**config.mk**
```make
export PLATFORM = asap7
export DESIGN_NAME = mem_stage_access
export DESIGN_NICKNAME = d
export VERILOG_FILES = /design/src/rtl/mem_stage_pkg.sv /design/src/rtl/load_formatter.sv /design/src/rtl/mem_stage_access.sv
export SDC_FILE = /design/constraint.sdc
export NUM_CORES = 1
export LEC_CHECK = 0
export BUFFER_PORTS_ARGS = -buffer_cell BUFx2_ASAP7_75t_R
export CAP_MARGIN = 20
export CORE_MARGIN = 3
export CORE_UTILIZATION = 50
export CORNER = TC
export CTS_CLUSTER_SIZE = 16
export DETAILED_ROUTE_END_ITERATION = 8
export PLACE_DENSITY = 0.78
export REMOVE_ABC_BUFFERS = 1
export SLEW_MARGIN = 20
export SYNTH_ARGS = -nofsm -noshare
export SYNTH_HDL_FRONTEND = slang
export SYNTH_SLANG_ARGS = --single-unit
```
**constraint.sdc**
```tcl
# times in ps, capacitances in fF
create_clock -name clk -period 980 [get_ports clk]
set_clock_uncertainty 20 [all_clocks]
set_input_delay 49 -clock clk [delete_from_list [all_inputs] [get_ports clk]]
set_output_delay 49 -clock clk [all_outputs]
set_load 10 [all_outputs]
```
**src/rtl/mem_stage_pkg.sv**
```systemverilog
`default_nettype none
// ============================================================================
// Module : mem_stage_pkg
// Brief  : Shared types, transfer-size constants and byte-mask helper for
//          the MEM stage.
// Rev    : 1.0  initial release
// ============================================================================
package mem_stage_pkg;

    typedef enum logic [0:0] {
        IDLE = 1'b0,
        WAIT = 1'b1
    } state_t;

    localparam logic [3:0] XFER_B = 4'd1;
    localparam logic [3:0] XFER_H = 4'd2;
    localparam logic [3:0] XFER_W = 4'd4;
    localparam logic [3:0] XFER_D = 4'd8;

    // Unsupported size codes behave as a doubleword access.
    function automatic logic [7:0] size_mask(input logic [3:0] xfer_size);
        case (xfer_size)
            XFER_B:  size_mask = 8'h01;
            XFER_H:  size_mask = 8'h03;
            XFER_W:  size_mask = 8'h0F;
            default: size_mask = 8'hFF;
        endcase
    endfunction

endpackage
`default_nettype wire

```
**src/rtl/load_formatter.sv**
```systemverilog
`default_nettype none
// ============================================================================
// Module : load_formatter
// Brief  : Selects the addressed byte lane of read data and zero-extends it
//          to the full data width according to the transfer size.
// Rev    : 1.0  initial release
// ============================================================================
module load_formatter
    import mem_stage_pkg::*;
#(
    parameter int DATA_W = 64
) (
    input  logic [DATA_W-1:0] i_rdata,
    input  logic [2:0]        i_lane,
    input  logic [3:0]        i_size,
    output logic [DATA_W-1:0] o_data
);

    logic [DATA_W-1:0] w_shifted;
    logic [7:0]        w_mask;

    // Bytes that would fall past the 8-byte lane are dropped, not wrapped.
    always_comb begin
        w_shifted = i_rdata >> {i_lane, 3'b000};
        w_mask    = size_mask(i_size);
        o_data    = '0;
        for (int i = 0; i < 8; i++) begin
            if (w_mask[i] && ((i + int'(i_lane)) < 8)) begin
                o_data[i*8 +: 8] = w_shifted[i*8 +: 8];
            end
        end
    end

endmodule
`default_nettype wire

```
**src/rtl/mem_stage_access.sv**
```systemverilog
`default_nettype none
// ============================================================================
// Module : mem_stage_access
// Brief  : MEM stage: req/ack data-memory access with stall, timeout bus
//          error, load formatting and MEM/WB registers.
//          Optional MISALIGN_TRAP_EN: misaligned accesses fault instead of
//          being lane-truncated.
// Rev    : 1.0  initial release
// ============================================================================
module mem_stage_access
    import mem_stage_pkg::*;
#(
    parameter int TIMEOUT = 16,
    parameter int DATA_W  = 64,
    parameter int REG_W   = 5
) (
    input  logic              clk,
    input  logic              reset,
    input  logic              MemMem2Reg,
    input  logic              MemRegWrite,
    input  logic              MemMemWrite,
    input  logic              MemMemRead,
    input  logic [3:0]        Memxfer_size,
    input  logic [REG_W-1:0]  MemAw,
    input  logic [DATA_W-1:0] MemALUOut,
    input  logic [DATA_W-1:0] MemDb,
    output logic              dm_req,
    output logic              dm_we,
    output logic [DATA_W-1:0] dm_addr,
    output logic [DATA_W-1:0] dm_wdata,
    output logic [7:0]        dm_be,
    input  logic              dm_ack,
    input  logic [DATA_W-1:0] dm_rdata,
    output logic              stall,
    output logic              bus_err,
    output logic              WbMem2Reg,
    output logic              WbRegWrite,
    output logic [REG_W-1:0]  WbAw,
    output logic [DATA_W-1:0] WbALUOut,
    output logic [DATA_W-1:0] WbRdata
);

    localparam int CNT_W = (TIMEOUT > 2) ? $clog2(TIMEOUT) : 1;
    localparam logic [CNT_W-1:0] c_cnt_max = CNT_W'(TIMEOUT - 1);

    state_t            r_state;
    logic [CNT_W-1:0]  r_cnt;
    logic [2:0]        r_lane;
    logic [3:0]        r_size;

    logic              w_memop;
    logic              w_fault;
    logic              w_bubble;
    logic [2:0]        w_lane;
    logic [7:0]        w_be;
    logic [DATA_W-1:0] w_wdata;
    logic [DATA_W-1:0] w_addr_al;
    logic [DATA_W-1:0] w_fmt;

    assign w_lane    = MemALUOut[2:0];
    assign w_memop   = MemMemRead | MemMemWrite;
    assign w_be      = size_mask(Memxfer_size) << w_lane;
    assign w_wdata   = MemDb << {w_lane, 3'b000};
    assign w_addr_al = {MemALUOut[DATA_W-1:3], 3'b000};

`ifdef MISALIGN_TRAP_EN
    logic [7:0] w_smask;
    assign w_smask = size_mask(Memxfer_size);
    // {m[7],m[3],m[1]} is (size-1) for the four legal sizes.
    assign w_fault = w_memop && (r_state == IDLE) &&
                     (|(w_lane & {w_smask[7], w_smask[3], w_smask[1]}));
`else
    assign w_fault = 1'b0;
`endif

    assign stall = !reset &&
                   (((r_state == IDLE) && w_memop && !w_fault) ||
                    ((r_state == WAIT) && !dm_ack));
    assign w_bubble = stall || w_fault;

    always_ff @(posedge clk or posedge reset) begin
        if (reset) begin
            r_state  <= IDLE;
            r_cnt    <= '0;
            r_lane   <= '0;
            r_size   <= '0;
            dm_req   <= 1'b0;
            dm_we    <= 1'b0;
            dm_addr  <= '0;
            dm_wdata <= '0;
            dm_be    <= '0;
            bus_err  <= 1'b0;
        end else begin
            case (r_state)
                IDLE: begin
                    if (w_memop && !w_fault) begin
                        r_state  <= WAIT;
                        r_cnt    <= '0;
                        r_lane   <= w_lane;
                        r_size   <= Memxfer_size;
                        dm_req   <= 1'b1;
                        dm_we    <= MemMemWrite;
                        dm_addr  <= w_addr_al;
                        dm_wdata <= w_wdata;
                        dm_be    <= w_be;
                    end else if (w_fault) begin
                        bus_err  <= 1'b1;
                    end
                end
                WAIT: begin
                    if (dm_ack || (r_cnt == c_cnt_max)) begin
                        r_state  <= IDLE;
                        r_cnt    <= '0;
                        dm_req   <= 1'b0;
                        dm_we    <= 1'b0;
                        dm_addr  <= '0;
                        dm_wdata <= '0;
                        dm_be    <= '0;
                        if (!dm_ack) begin
                            bus_err <= 1'b1;
                        end
                    end else begin
                        r_cnt <= r_cnt + 1'b1;
                    end
                end
                default: r_state <= IDLE;
            endcase
        end
    end

    load_formatter #(
        .DATA_W (DATA_W)
    ) u_fmt (
        .i_rdata (dm_rdata),
        .i_lane  (r_lane),
        .i_size  (r_size),
        .o_data  (w_fmt)
    );

    // MEM/WB: controls are squashed while stalled or faulting.
    always_ff @(posedge clk or posedge reset) begin
        if (reset) begin
            WbMem2Reg  <= 1'b0;
            WbRegWrite <= 1'b0;
            WbAw       <= '0;
            WbALUOut   <= '0;
            WbRdata    <= '0;
        end else begin
            WbMem2Reg  <= w_bubble ? 1'b0 : MemMem2Reg;
            WbRegWrite <= w_bubble ? 1'b0 : MemRegWrite;
            WbAw       <= MemAw;
            WbALUOut   <= MemALUOut;
            WbRdata    <= w_fmt;
        end
    end

endmodule
`default_nettype wire

```
**asap7_excerpts/config.mk**
```make
# From asap7/config.mk (excerpt)
# A value set with ?= is a default, which the design's own settings replace.
export DONT_USE_CELLS          = *x1p*_ASAP7* *xp*_ASAP7*
export DONT_USE_CELLS          += SDF* ICG*
export IO_PLACER_H             ?= M4
export IO_PLACER_V             ?= M5
export PLACE_DENSITY ?= 0.60
export MIN_ROUTING_LAYER       ?= M2
export MIN_CLK_ROUTING_LAYER   ?= M4
export MAX_ROUTING_LAYER       ?= M7
```
**asap7_excerpts/tech.lef**
```lef
# From asap7/lef/asap7_tech_1x_201209.lef (excerpt)
LAYER M2
  TYPE ROUTING ;
  DIRECTION HORIZONTAL ;
  WIDTH 0.018 ;
  PITCH 0.045 0.036 ;
END M2
LAYER M3
  TYPE ROUTING ;
  DIRECTION VERTICAL ;
  PITCH 0.036 ;
  WIDTH 0.018 ;
END M3
LAYER M4
  TYPE ROUTING ;
  DIRECTION HORIZONTAL ;
  PITCH 0.048 ;
  WIDTH 0.024 ;
END M4
LAYER M5
  TYPE ROUTING ;
  DIRECTION VERTICAL ;
  PITCH 0.048 ;
  WIDTH 0.024 ;
END M5
LAYER M6
  TYPE ROUTING ;
  DIRECTION HORIZONTAL ;
  PITCH 0.064 ;
  WIDTH 0.032 ;
END M6
LAYER M7
  TYPE ROUTING ;
  DIRECTION VERTICAL ;
  PITCH 0.064 ;
  WIDTH 0.032 ;
  TYPE ROUTING ;
  DIRECTION VERTICAL ;
END M7
# From asap7/lef/asap7sc7p5t_28_R_1x_220121a.lef (excerpt)
SITE asap7sc7p5t
  CLASS CORE ;
  SIZE 0.054 BY 0.270 ;
END asap7sc7p5t
```
**asap7_excerpts/setRC.tcl**
```tcl
# From asap7/setRC.tcl (excerpt)
# kohm/um and fF/um, for estimates until the routed wires are extracted.
set_layer_rc -layer M2 -resistance 4.62311E-02 -capacitance 1.84542E-01
set_layer_rc -layer M3 -resistance 3.63251E-02 -capacitance 1.53955E-01
set_layer_rc -layer M4 -resistance 2.03083E-02 -capacitance 1.89434E-01
set_layer_rc -layer M5 -resistance 1.93005E-02 -capacitance 1.71593E-01
set_layer_rc -layer M6 -resistance 1.18619E-02 -capacitance 1.76146E-01
set_layer_rc -layer M7 -resistance 1.25311E-02 -capacitance 1.47030E-01
set_wire_rc -signal -resistance 3.23151E-02 -capacitance 1.73323E-01
set_wire_rc -clock -resistance 5.13971E-02 -capacitance 1.44549E-01
```
**asap7_excerpts/cells.lib**
```liberty
/* Parts of the Liberty data used for synthesis and timing (excerpt, values as in the source). It
   holds, for a selection of cell families, the type with the most total area after synthesis of the
   first run. Some cells of the worst setup path after synthesis of the first run are included.
   Delay tables are given for some arcs of that path, cut to the rows and columns near its slews and
   loads. Of an arc's conditions, only those that set its delay on the path are kept. Units and
   nominal conditions, the same in each file, are given once. Everything else is left out. */
/* asap7/lib/NLDM/asap7sc7p5t_AO_RVT_TT_nldm_211120.lib.gz */
library (asap7sc7p5t_AO_RVT_TT_nldm_211120) {
  delay_model : table_lookup;
  capacitive_load_unit (1,ff);
  leakage_power_unit : "1pW";
  time_unit : "1ps";
  voltage_unit : "1V";
  nom_temperature : 25;
  nom_voltage : 0.7;
  operating_conditions (PVT_0P7V_25C) {
    process : 1;
    temperature : 25;
    voltage : 0.7;
  }
  lu_table_template (delay_template_7x7_x1) {
    variable_1 : input_net_transition;
    variable_2 : total_output_net_capacitance;
  }
  cell (AO22x2_ASAP7_75t_R) {
    area : 0.1458;
    leakage_power () {
      value : 189.949;
    }
    pin (Y) {
      direction : output;
      function : "(A1 * A2) + (B1 * B2)";
    }
    pin (A1) {
      direction : input;
      capacitance : 0.510194;
    }
    pin (A2) {
      direction : input;
      capacitance : 0.558678;
    }
    pin (B1) {
      direction : input;
      capacitance : 0.546109;
    }
    pin (B2) {
      direction : input;
      capacitance : 0.584891;
    }
  }
  cell (AO32x1_ASAP7_75t_R) {
    area : 0.11664;
    pin (Y) {
      direction : output;
      function : "(A1 * A2 * A3) + (B1 * B2)";
      timing () {
        related_pin : "B1";
        timing_sense : positive_unate;
        timing_type : combinational;
        when : "(A1 * A2 * !A3 * B2)";
        cell_fall (delay_template_7x7_x1) {
          index_1 ("10, 20");
          index_2 ("0.72, 1.44");
          values ( \
            "29.5465, 33.0748", \
            "32.463, 35.9005" \
          );
        }
      }
    }
    pin (A1) {
      direction : input;
      capacitance : 0.502399;
    }
    pin (A2) {
      direction : input;
      capacitance : 0.416872;
    }
    pin (A3) {
      direction : input;
      capacitance : 0.465327;
    }
    pin (B1) {
      direction : input;
      capacitance : 0.443051;
    }
    pin (B2) {
      direction : input;
      capacitance : 0.401133;
    }
  }
}
/* asap7/lib/NLDM/asap7sc7p5t_INVBUF_RVT_TT_nldm_220122.lib.gz */
library (asap7sc7p5t_INVBUF_RVT_TT_nldm_211120) {
  lu_table_template (delay_template_7x7_x1) {
    variable_1 : input_net_transition;
    variable_2 : total_output_net_capacitance;
  }
  cell (BUFx12f_ASAP7_75t_R) {
    area : 0.26244;
    pin (Y) {
      direction : output;
      function : "A";
      timing () {
        related_pin : "A";
        timing_sense : positive_unate;
        timing_type : combinational;
        cell_fall (delay_template_7x7_x1) {
          index_1 ("10, 20");
          index_2 ("5.76, 11.52, 23.04");
          values ( \
            "18.1214, 20.4883, 24.4453", \
            "21.6225, 23.9807, 27.9103" \
          );
        }
      }
    }
    pin (A) {
      direction : input;
      capacitance : 2.34288;
    }
  }
  cell (BUFx2_ASAP7_75t_R) {
    area : 0.0729;
    leakage_power () {
      value : 136.426;
    }
    pin (Y) {
      direction : output;
      function : "A";
    }
    pin (A) {
      direction : input;
      capacitance : 0.534279;
    }
  }
  cell (INVx1_ASAP7_75t_R) {
    area : 0.04374;
    leakage_power () {
      value : 51.1588;
    }
    pin (Y) {
      direction : output;
      function : "!A";
    }
    pin (A) {
      direction : input;
      capacitance : 0.619928;
    }
  }
}
/* asap7/lib/NLDM/asap7sc7p5t_OA_RVT_TT_nldm_211120.lib.gz */
library (asap7sc7p5t_OA_RVT_TT_nldm_211120) {
  cell (OA211x2_ASAP7_75t_R) {
    area : 0.11664;
    leakage_power () {
      value : 158.446;
    }
    pin (Y) {
      direction : output;
      function : "(A1 * B * C) + (A2 * B * C)";
    }
    pin (A1) {
      direction : input;
      capacitance : 0.488092;
    }
    pin (A2) {
      direction : input;
      capacitance : 0.516908;
    }
    pin (B) {
      direction : input;
      capacitance : 0.393812;
    }
    pin (C) {
      direction : input;
      capacitance : 0.404454;
    }
  }
}
/* asap7/lib/NLDM/asap7sc7p5t_SEQ_RVT_TT_nldm_220123.lib */
library (asap7sc7p5t_SEQ_RVT_TT_nldm_220123) {
  lu_table_template (delay_template_7x7) {
    variable_1 : input_net_transition;
    variable_2 : total_output_net_capacitance;
  }
  cell (DFFASRHQNx1_ASAP7_75t_R) {
    area : 0.37908;
    leakage_power () {
      value : 288.555;
    }
    pin (QN) {
      direction : output;
      function : "IQN";
      timing () {
        related_pin : "CLK";
        timing_sense : non_unate;
        timing_type : rising_edge;
        cell_fall (delay_template_7x7) {
          index_1 ("5, 10");
          index_2 ("1.44, 2.88, 5.76");
          values ( \
            "58.133, 67.2161, 80.6453", \
            "59.8579, 68.9454, 82.3745" \
          );
        }
      }
    }
    pin (CLK) {
      direction : input;
      capacitance : 0.462899;
    }
    pin (D) {
      direction : input;
      capacitance : 0.561679;
    }
    pin (RESETN) {
      direction : input;
      capacitance : 0.73979;
    }
    pin (SETN) {
      direction : input;
      capacitance : 1.07945;
    }
    ff (IQN,IQNN) {
      clear : "!SETN";
      clocked_on : "CLK";
      next_state : "!D";
      preset : "!RESETN";
    }
  }
}
/* asap7/lib/NLDM/asap7sc7p5t_SIMPLE_RVT_TT_nldm_211120.lib.gz */
library (asap7sc7p5t_SIMPLE_RVT_TT_nldm_211120) {
  lu_table_template (delay_template_7x7_x1) {
    variable_1 : input_net_transition;
    variable_2 : total_output_net_capacitance;
  }
  cell (OR4x1_ASAP7_75t_R) {
    area : 0.10206;
    pin (Y) {
      direction : output;
      function : "(A) + (B) + (C) + (D)";
      timing () {
        related_pin : "B";
        timing_sense : positive_unate;
        timing_type : combinational;
        cell_fall (delay_template_7x7_x1) {
          index_1 ("40, 80, 160");
          index_2 ("2.88, 5.76");
          values ( \
            "52.866, 63.899", \
            "60.4896, 71.8317", \
            "72.185, 83.6649" \
          );
        }
      }
    }
    pin (A) {
      direction : input;
      capacitance : 0.596175;
    }
    pin (B) {
      direction : input;
      capacitance : 0.551855;
    }
    pin (C) {
      direction : input;
      capacitance : 0.547777;
    }
    pin (D) {
      direction : input;
      capacitance : 0.567232;
    }
  }
}
```
# Word level (Yosys, flattened, before mapping)

Index checks and enable logic that the tools add are counted.

$add $sub $neg: 8
Magnitude comparators: 8
Equality and inequality tests: 10
Shift operators: 3
Muxes and demuxes: 34
Bitwise gates (word level): 2
Reductions and logical operators: 18

Operators by type and width:

| kind                | count |
|---|---|
| $pmux 64 s2         | 2 |
| $lt 32x5->1 const B | 7 |
| $mux 64             | 3 |
| $mux 8              | 10 |
| $shl 64x6->64       | 1 |
| $shr 64x6->64       | 1 |
| $pmux 8 s3          | 2 |
| $add 3x3->4 const A | 4 |
| $pmux 8 s2          | 1 |
| $logic_and 1x1->1   | 11 |
| $mux 1              | 10 |
| $add 2x3->4 const A | 2 |
| $eq 4x1->1 const B  | 2 |
| $eq 4x2->1 const B  | 2 |
| $eq 4x3->1 const B  | 2 |
| $mux 4              | 2 |
| $pmux 4 s2          | 1 |
| $shl 8x3->8         | 1 |
| $pmux 1 s2          | 3 |
| $add 1x3->4 const A | 1 |
| $add 4x1->4 const B | 1 |
| $eq 4x4->1 const B  | 1 |
| $lt 3x4->1 const B  | 1 |
| $ne 2x2->1 const B  | 2 |
| other kinds (7)     | 10 |

Register bits: 286
Bits of input ports: 208
Output and inout bits: 275
Logic and storage cells: 98

# Logic depth before layout (Yosys ltp)

Gate-level depths: netlist of the first run.

Depth after elaboration: 5
Gate-level depth with buffers: 7
Mapped depth without buffers: 4

# Hierarchy

From an unflattened synthesis of the first run, not the netlist that was laid out.

Cells, all modules: 1489
Area, all modules: 213.612 µm²

By module, submodules not included:

| module           | instances | cells each | area an instance (µm²) | seq. area each (µm²) |
|---|---|---|---|---|
| mem_stage_access | 1         | 1119       | 177.132                | 107.280 |
| load_formatter   | 1         | 370        | 36.479                 | 0.000 |

# Least setup slack after synthesis of the first run

No wires, ideal clock.

Kind: reg-to-reg
Start point: register r_cnt[0]
End point: register dm_be[6]
Setup time: 7.8 ps
Arrival time: 246.2 ps
Data required time: 952.2 ps
Path slack: 706.0 ps
Stages on the path, launching flop included: 7
Path buffers: 2
Period minus slack after synthesis: 274.0 ps
Cells stage by stage: DFFASRHQNx1 OR4x1 AO22x2 BUFx6f BUFx12f AO32x1 AO31x2

Cells in the longest elaborated chain, start to end: 4

Ends and longest elaborated chain:

| element                    | RTL line                | source |
|---|---|---|
| start: declaration         | mem_stage_access.sv:47  | `logic [CNT_W-1:0] r_cnt;` |
| start signal: assignment   | mem_stage_access.sv:123 | `r_cnt <= r_cnt + 1'b1;` |
| $eq 4x4->1                 | mem_stage_access.sv:111 | `if (dm_ack \|\| (r_cnt == c_cnt_max)) begin` |
| $logic_or 1x1->1           | mem_stage_access.sv:111 |  |
| $ne 2x1->1 (no line)       | n/a                     |  |
| $reduce_and 2->1 (no line) | n/a                     |  |
| end signal: assignment     | mem_stage_access.sv:105 | `dm_be <= w_be;` |
| end: declaration           | mem_stage_access.sv:31  | `output logic [7:0] dm_be,` |

No other way between the ends.
A chain may end at the register's enable or synchronous reset.

# Worst setup path after layout of the first run

Start point: register r_lane[2]
End point: register WbRdata[22]

Cells in the longest elaborated chain, start to end: 4
Elaborated cells between the ends (all ways): 5
Classes of those cells: add/sub (1); order compare (1); shift (1); mux (1); reduce/logical (1)

Ends and longest elaborated chain:

| element                    | RTL line                | source |
|---|---|---|
| start: declaration         | mem_stage_access.sv:48  | `logic [2:0] r_lane;` |
| start signal: assignment   | mem_stage_access.sv:99  | `r_lane <= w_lane;` |
| $add 2x3->4                | load_formatter.sv:28    | `if (w_mask[i] && ((i + int'(i_lane)) < 8)) begin` |
| $lt 32x5->1                | load_formatter.sv:28    |  |
| $logic_and 1x1->1          | load_formatter.sv:28    |  |
| $mux 8 (*)                 | load_formatter.sv:28    |  |
| named net u_fmt.o_data[22] | load_formatter.sv:16    | `output logic [DATA_W-1:0] o_data` |
| end signal: assignment     | mem_stage_access.sv:153 | `WbRdata <= w_fmt;` |
| end: declaration           | mem_stage_access.sv:40  | `output logic [DATA_W-1:0] WbRdata` |

Mark *: on every way through the listed nets, which the timed path passes. The rest lies on a longest branch.

# The excerpt's cells in the synthesized netlist of the first run

Cells by type:

| cell                          | count | area of all instances (µm²) |
|---|---|---|
| DFFASRHQNx1                   | 283   | 107.280 |
| INVx1                         | 346   | 15.134 |
| OA211x2                       | 86    | 10.031 |
| AO22x2                        | 61    | 8.894 |
| BUFx2                         | 90    | 6.561 |
| AO32x1                        | 50    | 5.832 |
| OR4x1                         | 3     | 0.306 |
| BUFx12f                       | 1     | 0.262 |
| types not in the excerpt (31) | 531   | 58.233 |
| all cells                     | 1451  | 212.533 |

# Worst setup path after synthesis of the first run, arc by arc

No wires, ideal clock.

Kind: reg-to-reg
Launch clock arrival: 0.0 ps

Arcs:

| cell        | pins      | edge in and out | input transition (ps) | fanout | load (fF) | cell delay (ps) |
|---|---|---|---|---|---|---|
| DFFASRHQNx1 | CLK to QN | rise to fall    | 0.0                   | 5      | 3.25      | 67.2 |
| OR4x1       | B to Y    | fall to fall    | 40.5                  | 4      | 3.07      | 53.7 |
| AO22x2      | B2 to Y   | fall to fall    | 30.1                  | 1      | 1.20      | 32.3 |
| BUFx6f      | A to Y    | fall to fall    | 11.0                  | 9      | 6.67      | 20.9 |
| BUFx12f     | A to Y    | fall to fall    | 12.3                  | 10     | 9.73      | 20.5 |
| AO32x1      | B1 to Y   | fall to fall    | 11.1                  | 1      | 0.91      | 30.8 |
| AO31x2      | B to Y    | fall to fall    | 14.3                  | 1      | 0.56      | 20.8 |

Arrival time: 246.2 ps
Data required time: 952.2 ps
Path slack: 706.0 ps

==> results of run 1 <==
[final cells by class]
type                            instances  area, um^2
Clock buffer                           61        9.72
Multi-Input combinational cell        708        81.0
Sequential cell                       283         107
Tie cell                              286        12.5
Clock inverter                          2       0.190
Inverter                              347        15.3
Fill cell                            1612        99.5
Timing Repair Buffer                 1177        86.8
Tap cell                              150        4.37
[worst paths after layout]
path | startpoint | to | slack (ps)
setup / recovery | r_lane[2] | WbRdata[22] | 459
hold / removal | MemDb[28] | dm_wdata[28] | 4
setup reg to reg | r_lane[2] | WbRdata[22] | 459
hold reg to reg | bus_err | bus_err | 36
max in group asynchronous | reset | dm_addr[13] | 795
min in group asynchronous | reset | WbALUOut[29] | 9
[worst max-delay path, cell delays in order (launching register included)]
cell	delay (ps)
DFFASRHQNx1	130
INVx2	120
AO32x1	139
AOI21x1	32
BUFx2	25
[power by group]
group	leakage, nW	total (mW)	internal, mW	switching (mW)
Combinational	164	0.792	0.279	0.513
Clock	13.4	0.324	0.189	0.135
Sequential	46.3	0.388	0.358	0.0304
[per-stage QoR]
stage          utilization (%)  cell area (um^2)  total power [mW]  hold WS, ps  instances
2_1_floorplan                -               216             0.930         18.6       1624
4_1_cts                   72.1               301              1.44        -41.2       2796
3_5_place_dp              61.6               256              1.08         34.6       2264
6_report                  76.1               317              1.50         4.06       3014
3_3_place_gp              61.6               256              1.07         34.5       2264
5_1_grt                   76.1               317              1.54        0.400       3014
[placed cells by master (no fill, tap or decap), types with 12 or more instances in the layout]
| master | count |
|---|---|
| OA211x2 | 86 |
| AO222x2 | 12 |
| AO32x1 | 50 |
| DFFASRHQNx1 | 283 |
| AO21x1 | 65 |
| AND2x2 | 74 |
| INVx1 | 341 |
| NOR2x1 | 16 |
| NAND2x1 | 75 |
| AO22x2 | 61 |
| BUFx8 | 38 |
| AND3x1 | 36 |
| AOI211x1 | 30 |
| OA21x2 | 38 |
| BUFx2 | 1174 |
| AOI21x1 | 39 |
| AO211x2 | 16 |
| OR2x2 | 13 |
| OR3x1 | 15 |
| AO221x1 | 16 |
| OAI21x1 | 21 |
| TIEHIx1 | 283 |
[flip-flops by register name, indices dropped and copies added, names as in the netlist]
| register | flops |
|---|---|
| WbALUOut | 64 |
| dm_addr | 61 |
| r_state | 1 |
| WbAw | 5 |
| r_size | 4 |
| dm_be | 8 |
| r_cnt | 4 |
| WbMem2Reg | 1 |
| dm_wdata | 64 |
| dm_req | 1 |
| dm_we | 1 |
| bus_err | 1 |
| WbRdata | 64 |
| r_lane | 3 |
| WbRegWrite | 1 |
[layer usage]
metal  wire length, um  track usage, %  vias to the layer above
M7                   8           0.111                        -
M6                   6          0.0171                        4
M5                 830            7.79                       10
M4                1570            6.98                      470
M3                4250            25.9                     2595
M2                2100            23.9                    11100
M1                   -               -                     7353
[cells in the mapped netlist]
library cell  count  share of area (%)
AO222x2          12               0.99
AO33x2            1              0.069
AO21x1           65                2.7
INVx2             1              0.027
AND2x2           74                3.0
AO22x1           11               0.68
BUFx4f            1              0.055
AND2x4            1              0.069
AO211x2          16                1.8
OR4x1             3               0.14
BUFx6f            7               0.48
TIELOx1           1              0.021
OA221x2           1               0.11
AND3x1           36                1.5
AO32x1           50                2.7
OA211x2          86                4.7
OA22x2            6               0.41
XNOR2x2           1              0.075
OA21x2           38                1.8
OA33x2            8               0.55
BUFx12f           1               0.12
BUFx3            12               0.49
AO221x1          16                1.1
AOI21x1          39                2.1
XOR2x2            2               0.15
AO22x2           61                4.2
OR2x2            13               0.54
BUFx2            90                3.1
NAND2x1          75                3.1
TIEHIx1           1              0.021
AND4x1            8               0.38
DFFASRHQNx1     283                 50
OAI21x1          21                1.2
AOI211x1         30                2.5
OR5x1             1              0.055
NOR2x1           16               0.66
INVx1           346                7.1
AO31x2            2               0.22
OR3x1            15               0.62
[logic make-up (layout without fill, tap and decap cells)]
logic type / count (synthesis) / after routing / synth area share, %
AOI/OAI and AO/OA: 463 / 463 / 27.8
buffers and inverters: 458 / 1587 / 11.4
DFF: 283 / 283 / 50.5
and+or+nand+nor: 242 / 242 / 10.1
xor gates and xnor gates: 3 / 3 / 0.226
other: 2 / 286 / 0.0412
[repair_timing]
item	in CTS	in global routing
hold buffers	469	214
endpoints found under the setup margin	0	0
gates resized for setup	0	0
hold endpoints to repair	331	107
==> summary.txt, run 1 <==
Run status
  • Status: completed

Global route
  • Largest net degree at the start of global routing: 126
  • Grt ovf: 0
  • Global-route usage over all layers: 13.1%
  • Global-route wire length before repair: 11.4 mm
  • Vias in the first global route: 18400

Timing
  • Fin crit share: 53.2%
  • Max-slew violations: 0
  • Worst-margin pin slew: 275 ps
  • Final setup viols: 0
  • TNS Setup: 0 ps
  • Hold Fails Final Rpt: 0
  • F_max: 1920 MHz
  • Final min period: 521 ps
  • RSZ-0062 raised after global routing: false
  • Slew headroom: 14.2%
  • Setup ws final: 459 ps

CTS
  • CTS Root Cell: BUFx4
  • Num CTS Buffers: 35
  • Clk sinks: 283
  • Clock-pin slew on the worst setup and hold paths: 17 ps
  • Max clock buf depth: 3
  • H-tree depth: 2
  • CTS tree: done
  • Postcts setup bufs: 0
  • Worst-Skew Late Latency: 101 ps

Detailed routing
  • Via Count: 21500
  • Vias per Instance: 7.15
  • DRT antenna net count: 0
  • Pre-Repair DR Iteration Count: 6
  • Drt total wl: 8.76 mm
  • WL/cell: 2.91 um
  • DRC viols: 0
  • Initial DRC Count: 594

Die
  • Initial Util: 51.0%
  • Io pins: 483
  • # rows: 75
  • Die H: 26.6 um
  • Die area: 708 um^2
  • Core box area: 417 um^2
  • Die Width: 26.6 um

Worst setup path
  • Critical Path Fanout Max: 45
  • CP startpoint kind: register
  • Register-to-Register Path Depth: 4
  • Worst setup EP type: register
  • Kind of critical path: register to register
  • Critical path data required time: 1040 ps
  • CP Data Arrival Time: 582 ps

Logic synthesis
  • Distinct cells, synth: 39
  • Cells after synthesis: 1451
  • Register area share after synthesis: 50.5%
  • Yosys reg bits: 283
  • Avg Synthesized Cell Area: 0.146 um^2
  • Synth warn: 1
  • Area of the mapped netlist: 213 um^2

Pwr
  • Leakage power total: 223 nW
  • Peak VDD IR: 2360 uV
  • Pwr Density: 4750 nW/um^2

Cells and area
  • Area grow syn2layout: 49.2%
  • Share of cells above drive strength 1: 54.7%
  • Layout net count: 3046
  • Ant diodes: 0

Placement
  • Port Buffers: 479
  • DP Worst Slack: 511 ps
  • HPWL Detailed: 5.16 mm
  • GPL Wtd Cong: 0.587

Job
  • Max_cap viols: 0

Hold path
  • Hold Crit Depth: 5
  • Min-Delay Path Class: input port to register
Power figures use the tool's default switching activity.
==> inputs of run 2 (changes only) <==
--- a/config.mk
+++ b/config.mk
@@ -8,7 +8,7 @@
 export BUFFER_PORTS_ARGS = -buffer_cell BUFx2_ASAP7_75t_R
 export CAP_MARGIN = 20
 export CORE_MARGIN = 3
-export CORE_UTILIZATION = 50
+export CORE_UTILIZATION = 48
 export CORNER = TC
 export CTS_CLUSTER_SIZE = 16
 export DETAILED_ROUTE_END_ITERATION = 8
==> constraint.sdc (replaced) <==
# times in ps, capacitances in fF
create_clock -name clk -period 420 [get_ports clk]
set_clock_uncertainty 20 [all_clocks]
set_input_delay 21 -clock clk [delete_from_list [all_inputs] [get_ports clk]]
set_output_delay 21 -clock clk [all_outputs]
set_load 10 [all_outputs]
==> run 2 against run 1 <==
Against the previous run:
- the run now ends with hold timing unresolved
- critical path type unchanged
- first-iteration DRC count rose by 35%
- global-route usage up 0.064 points
- sequential share of layout area decreased by 2.7 points
- final cell count up 13%
- total power up 140%
- critical endpoint is now dm_addr[33]
- largest power group unchanged
- via count up 14%
==> summary.txt, run 2 (synthesized netlist as in run 1, its figures left out) <==
Detailed routing
  • Via Count: 24500 (was 21500)
  • WL/cell: 2.98 um (was 2.91 um)
  • DRC viols: 0 (unchanged)
  • Initial DRC Count: 801 (was 594)
  • Vias per Instance: 7.21 (was 7.15)
  • DRT antenna net count: 0 (unchanged)
  • Drt total wl: 10.1 mm (was 8.76 mm)
  • Pre-Repair DR Iteration Count: 5 (was 6)

CTS
  • Num CTS Buffers: 36 (was 35)
  • Worst-Skew Late Latency: 99 ps (was 101 ps)
  • Max clock buf depth: 3 (unchanged)
  • H-tree depth: 2 (unchanged)
  • Clk sinks: 283 (unchanged)
  • CTS tree: done (unchanged)
  • Clock-pin slew on the worst setup and hold paths: 17 ps (about the same)
  • CTS resizes: 0 (unchanged)
  • CTS Root Cell: BUFx4 (unchanged)

Hold path
  • Min-Delay Path Class: input port to register (unchanged)

Cells and area
  • Layout net count: 3425 (was 3046)
  • Ant diodes: 0 (unchanged)
  • Most frequent cells in the layout: BUFx2, INVx1, DFFASRHQNx1, TIEHIx1, OA211x2 (unchanged)
  • Area grow syn2layout: 62.1% (was 49.2%)
  • Most common cell after layout, fill and taps aside: BUFx2 (unchanged)
  • Share of cells above drive strength 1: 60.0% (was 54.7%)
  • Largest regs: WbALUOut (64), WbRdata (64), dm_wdata (64) (unchanged)
  • Final Cell Area: 344 um^2 (was 317 um^2)

Pwr
  • Peak VDD IR: 5700 uV (was 2360 uV)
  • Sw frac: 45.3% (was 45.1%)
  • Cell internal pwr: 2.00 mW (was 0.826 mW)
  • Leakage power total: 252 nW (was 223 nW)
  • P_sw: 1.66 mW (was 0.678 mW)
  • Register share of total power: 24.7% (was 25.8%)
  • Logic gate share of total power: 55.4% (was 52.6%)
  • Pwr Density: 10600 nW/um^2 (was 4750 nW/um^2)
  • Clock share of power: 19.9% (was 21.6%)

Die
  • Die Width: 27.0 um (was 26.6 um)
  • Core box area: 437 um^2 (was 417 um^2)
  • # rows: 77 (was 75)
  • Initial Util: 48.7% (was 51.0%)
  • Die area: 731 um^2 (was 708 um^2)
  • Die H: 27.0 um (was 26.6 um)
  • Io pins: 483 (unchanged)

Timing
  • Setup ws final: 36.5 ps (was 459 ps)
  • Hold Fails Final Rpt: 15 (was 0)
  • F_max: 2610 MHz (was 1920 MHz)
  • Slew headroom: 29.4% (was 14.2%)
  • Final min period: 383 ps (was 521 ps)
  • Max-slew violations: 0 (unchanged)
  • Fin crit share: 91.3% (was 53.2%)
  • RSZ-0062 raised after global routing: false (unchanged)
  • Final hold slack: -18.1 ps (was 4.06 ps)
  • Final setup viols: 0 (unchanged)
  • Worst-margin pin slew: 226 ps (was 275 ps)

Placement
  • GPL Wtd Cong: 0.580 (was 0.587)
  • Port Buffers: 479 (unchanged)
  • DP Worst Slack: 89.8 ps (was 511 ps)
  • HPWL Detailed: 5.32 mm (was 5.16 mm)
  • Placed Instance Area: 259 um^2 (was 256 um^2)

Worst setup path
  • Kind of critical path: register to register (unchanged)
  • Worst setup EP type: register (unchanged)
  • Critical Path Fanout Max: 68 (was 45)
  • CP Data Arrival Time: 460 ps (was 582 ps)
  • CP startpoint kind: register (unchanged)
  • Critical path data required time: 496 ps (was 1040 ps)

Global route
  • Vias in the first global route: 18600 (was 18400)
  • Global-route usage over all layers: 13.2% (was 13.1%)
  • Largest net degree at the start of global routing: 90 (was 126)
  • Grt ovf: 0 (unchanged)
  • Global-route wire length before repair: 11.8 mm (was 11.4 mm)

Run status
  • Failing checks: hold timing
  • Status: complete, but fails checks (was completed)

Job
  • Max_cap viols: 0 (unchanged)
run 2: changes by cell type in the layout (fill, tap and decap cells not counted), moves of 2 or more:
| cell | before | now |
|---|---|---|
| BUFx6f | 5 | 9 |
| INVx3 | 1 | 4 |
| BUFx3 | 8 | 22 |
| BUFx2 | 1174 | 1534 |
| BUFx16f | 2 | 0 |
run 2: power by group through the flow:
stage | sequential (mW) | combinational (mW) | clock (mW)
final | 0.906 | 2.03 | 0.730
after global routing | 0.910 | 2.08 | 0.749
after CTS | 0.894 | 1.71 | 0.707
after detailed placement | 0.908 | 1.62 | 0
after global placement | 0.905 | 1.61 | 0
after floorplan | 0.955 | 1.22 | 0
run 2: metal layers:
layer	vias up	routed length [um]	GRT usage (%)	part of all wire (%)
M1	8111	-	-	-
M2	12400	2290	23.4	23
M3	3369	4880	26.3	48
M4	627	1850	6.97	18
M5	9	1090	8.24	11
M6	4	8	0	0.079
M7	-	10	0	0.099
run 2: final cells by class:
type	count	area, um^2
clock buffer	58	9.01
clock inverter	6	0.496
fill	1352	92.2
inverter	347	15.3
multi-input combinational	708	81.0
sequential	283	107
tap	154	4.49
tie	286	12.5
timing repair buffer	1555	114
run 2: stage by stage:
step | TNS (ps) | hold slack, ps | instances | utilization (%) | power [mW]
floorplan | -132655 | -9.38 | 1624 | - | 2.17
finish | 0 | -18.1 | 3397 | 78.9 | 3.66
global placement | 0 | 6.58 | 2289 | 59.3 | 2.52
detailed placement | 0 | 6.57 | 2289 | 59.3 | 2.53
global route | 0 | -23.6 | 3397 | 78.9 | 3.74
CTS | 0 | -69.1 | 2828 | 69.4 | 3.31
run 2: final timing paths:
kind | to | cells past startpoint | from | slack [ps]
setup reg to reg | dm_addr[33] | 5 | r_cnt[0] | 37
max in group asynchronous | WbRdata[28] | 7 | reset | 268
min in group asynchronous | WbALUOut[29] | 7 | reset | 13
hold reg to reg | dm_wdata[26] | 2 | dm_wdata[26] | 49
setup / recovery | dm_addr[33] | 5 | r_cnt[0] | 37
hold / removal | WbRdata[12] | 6 | dm_rdata[12] | -18
run 2: critical path: stages (launching register included):
cell and delay, ps:
DFFASRHQNx1 75, OR4x1 58, AO22x2 47, BUFx6f 33
AO22x2 58, BUFx2 22
run 2: repair_timing:
action | in CTS | in global routing
hold buffers | 475 | 569
endpoints found under the hold margin | 343 | 192
setup buffers | 0 | 0
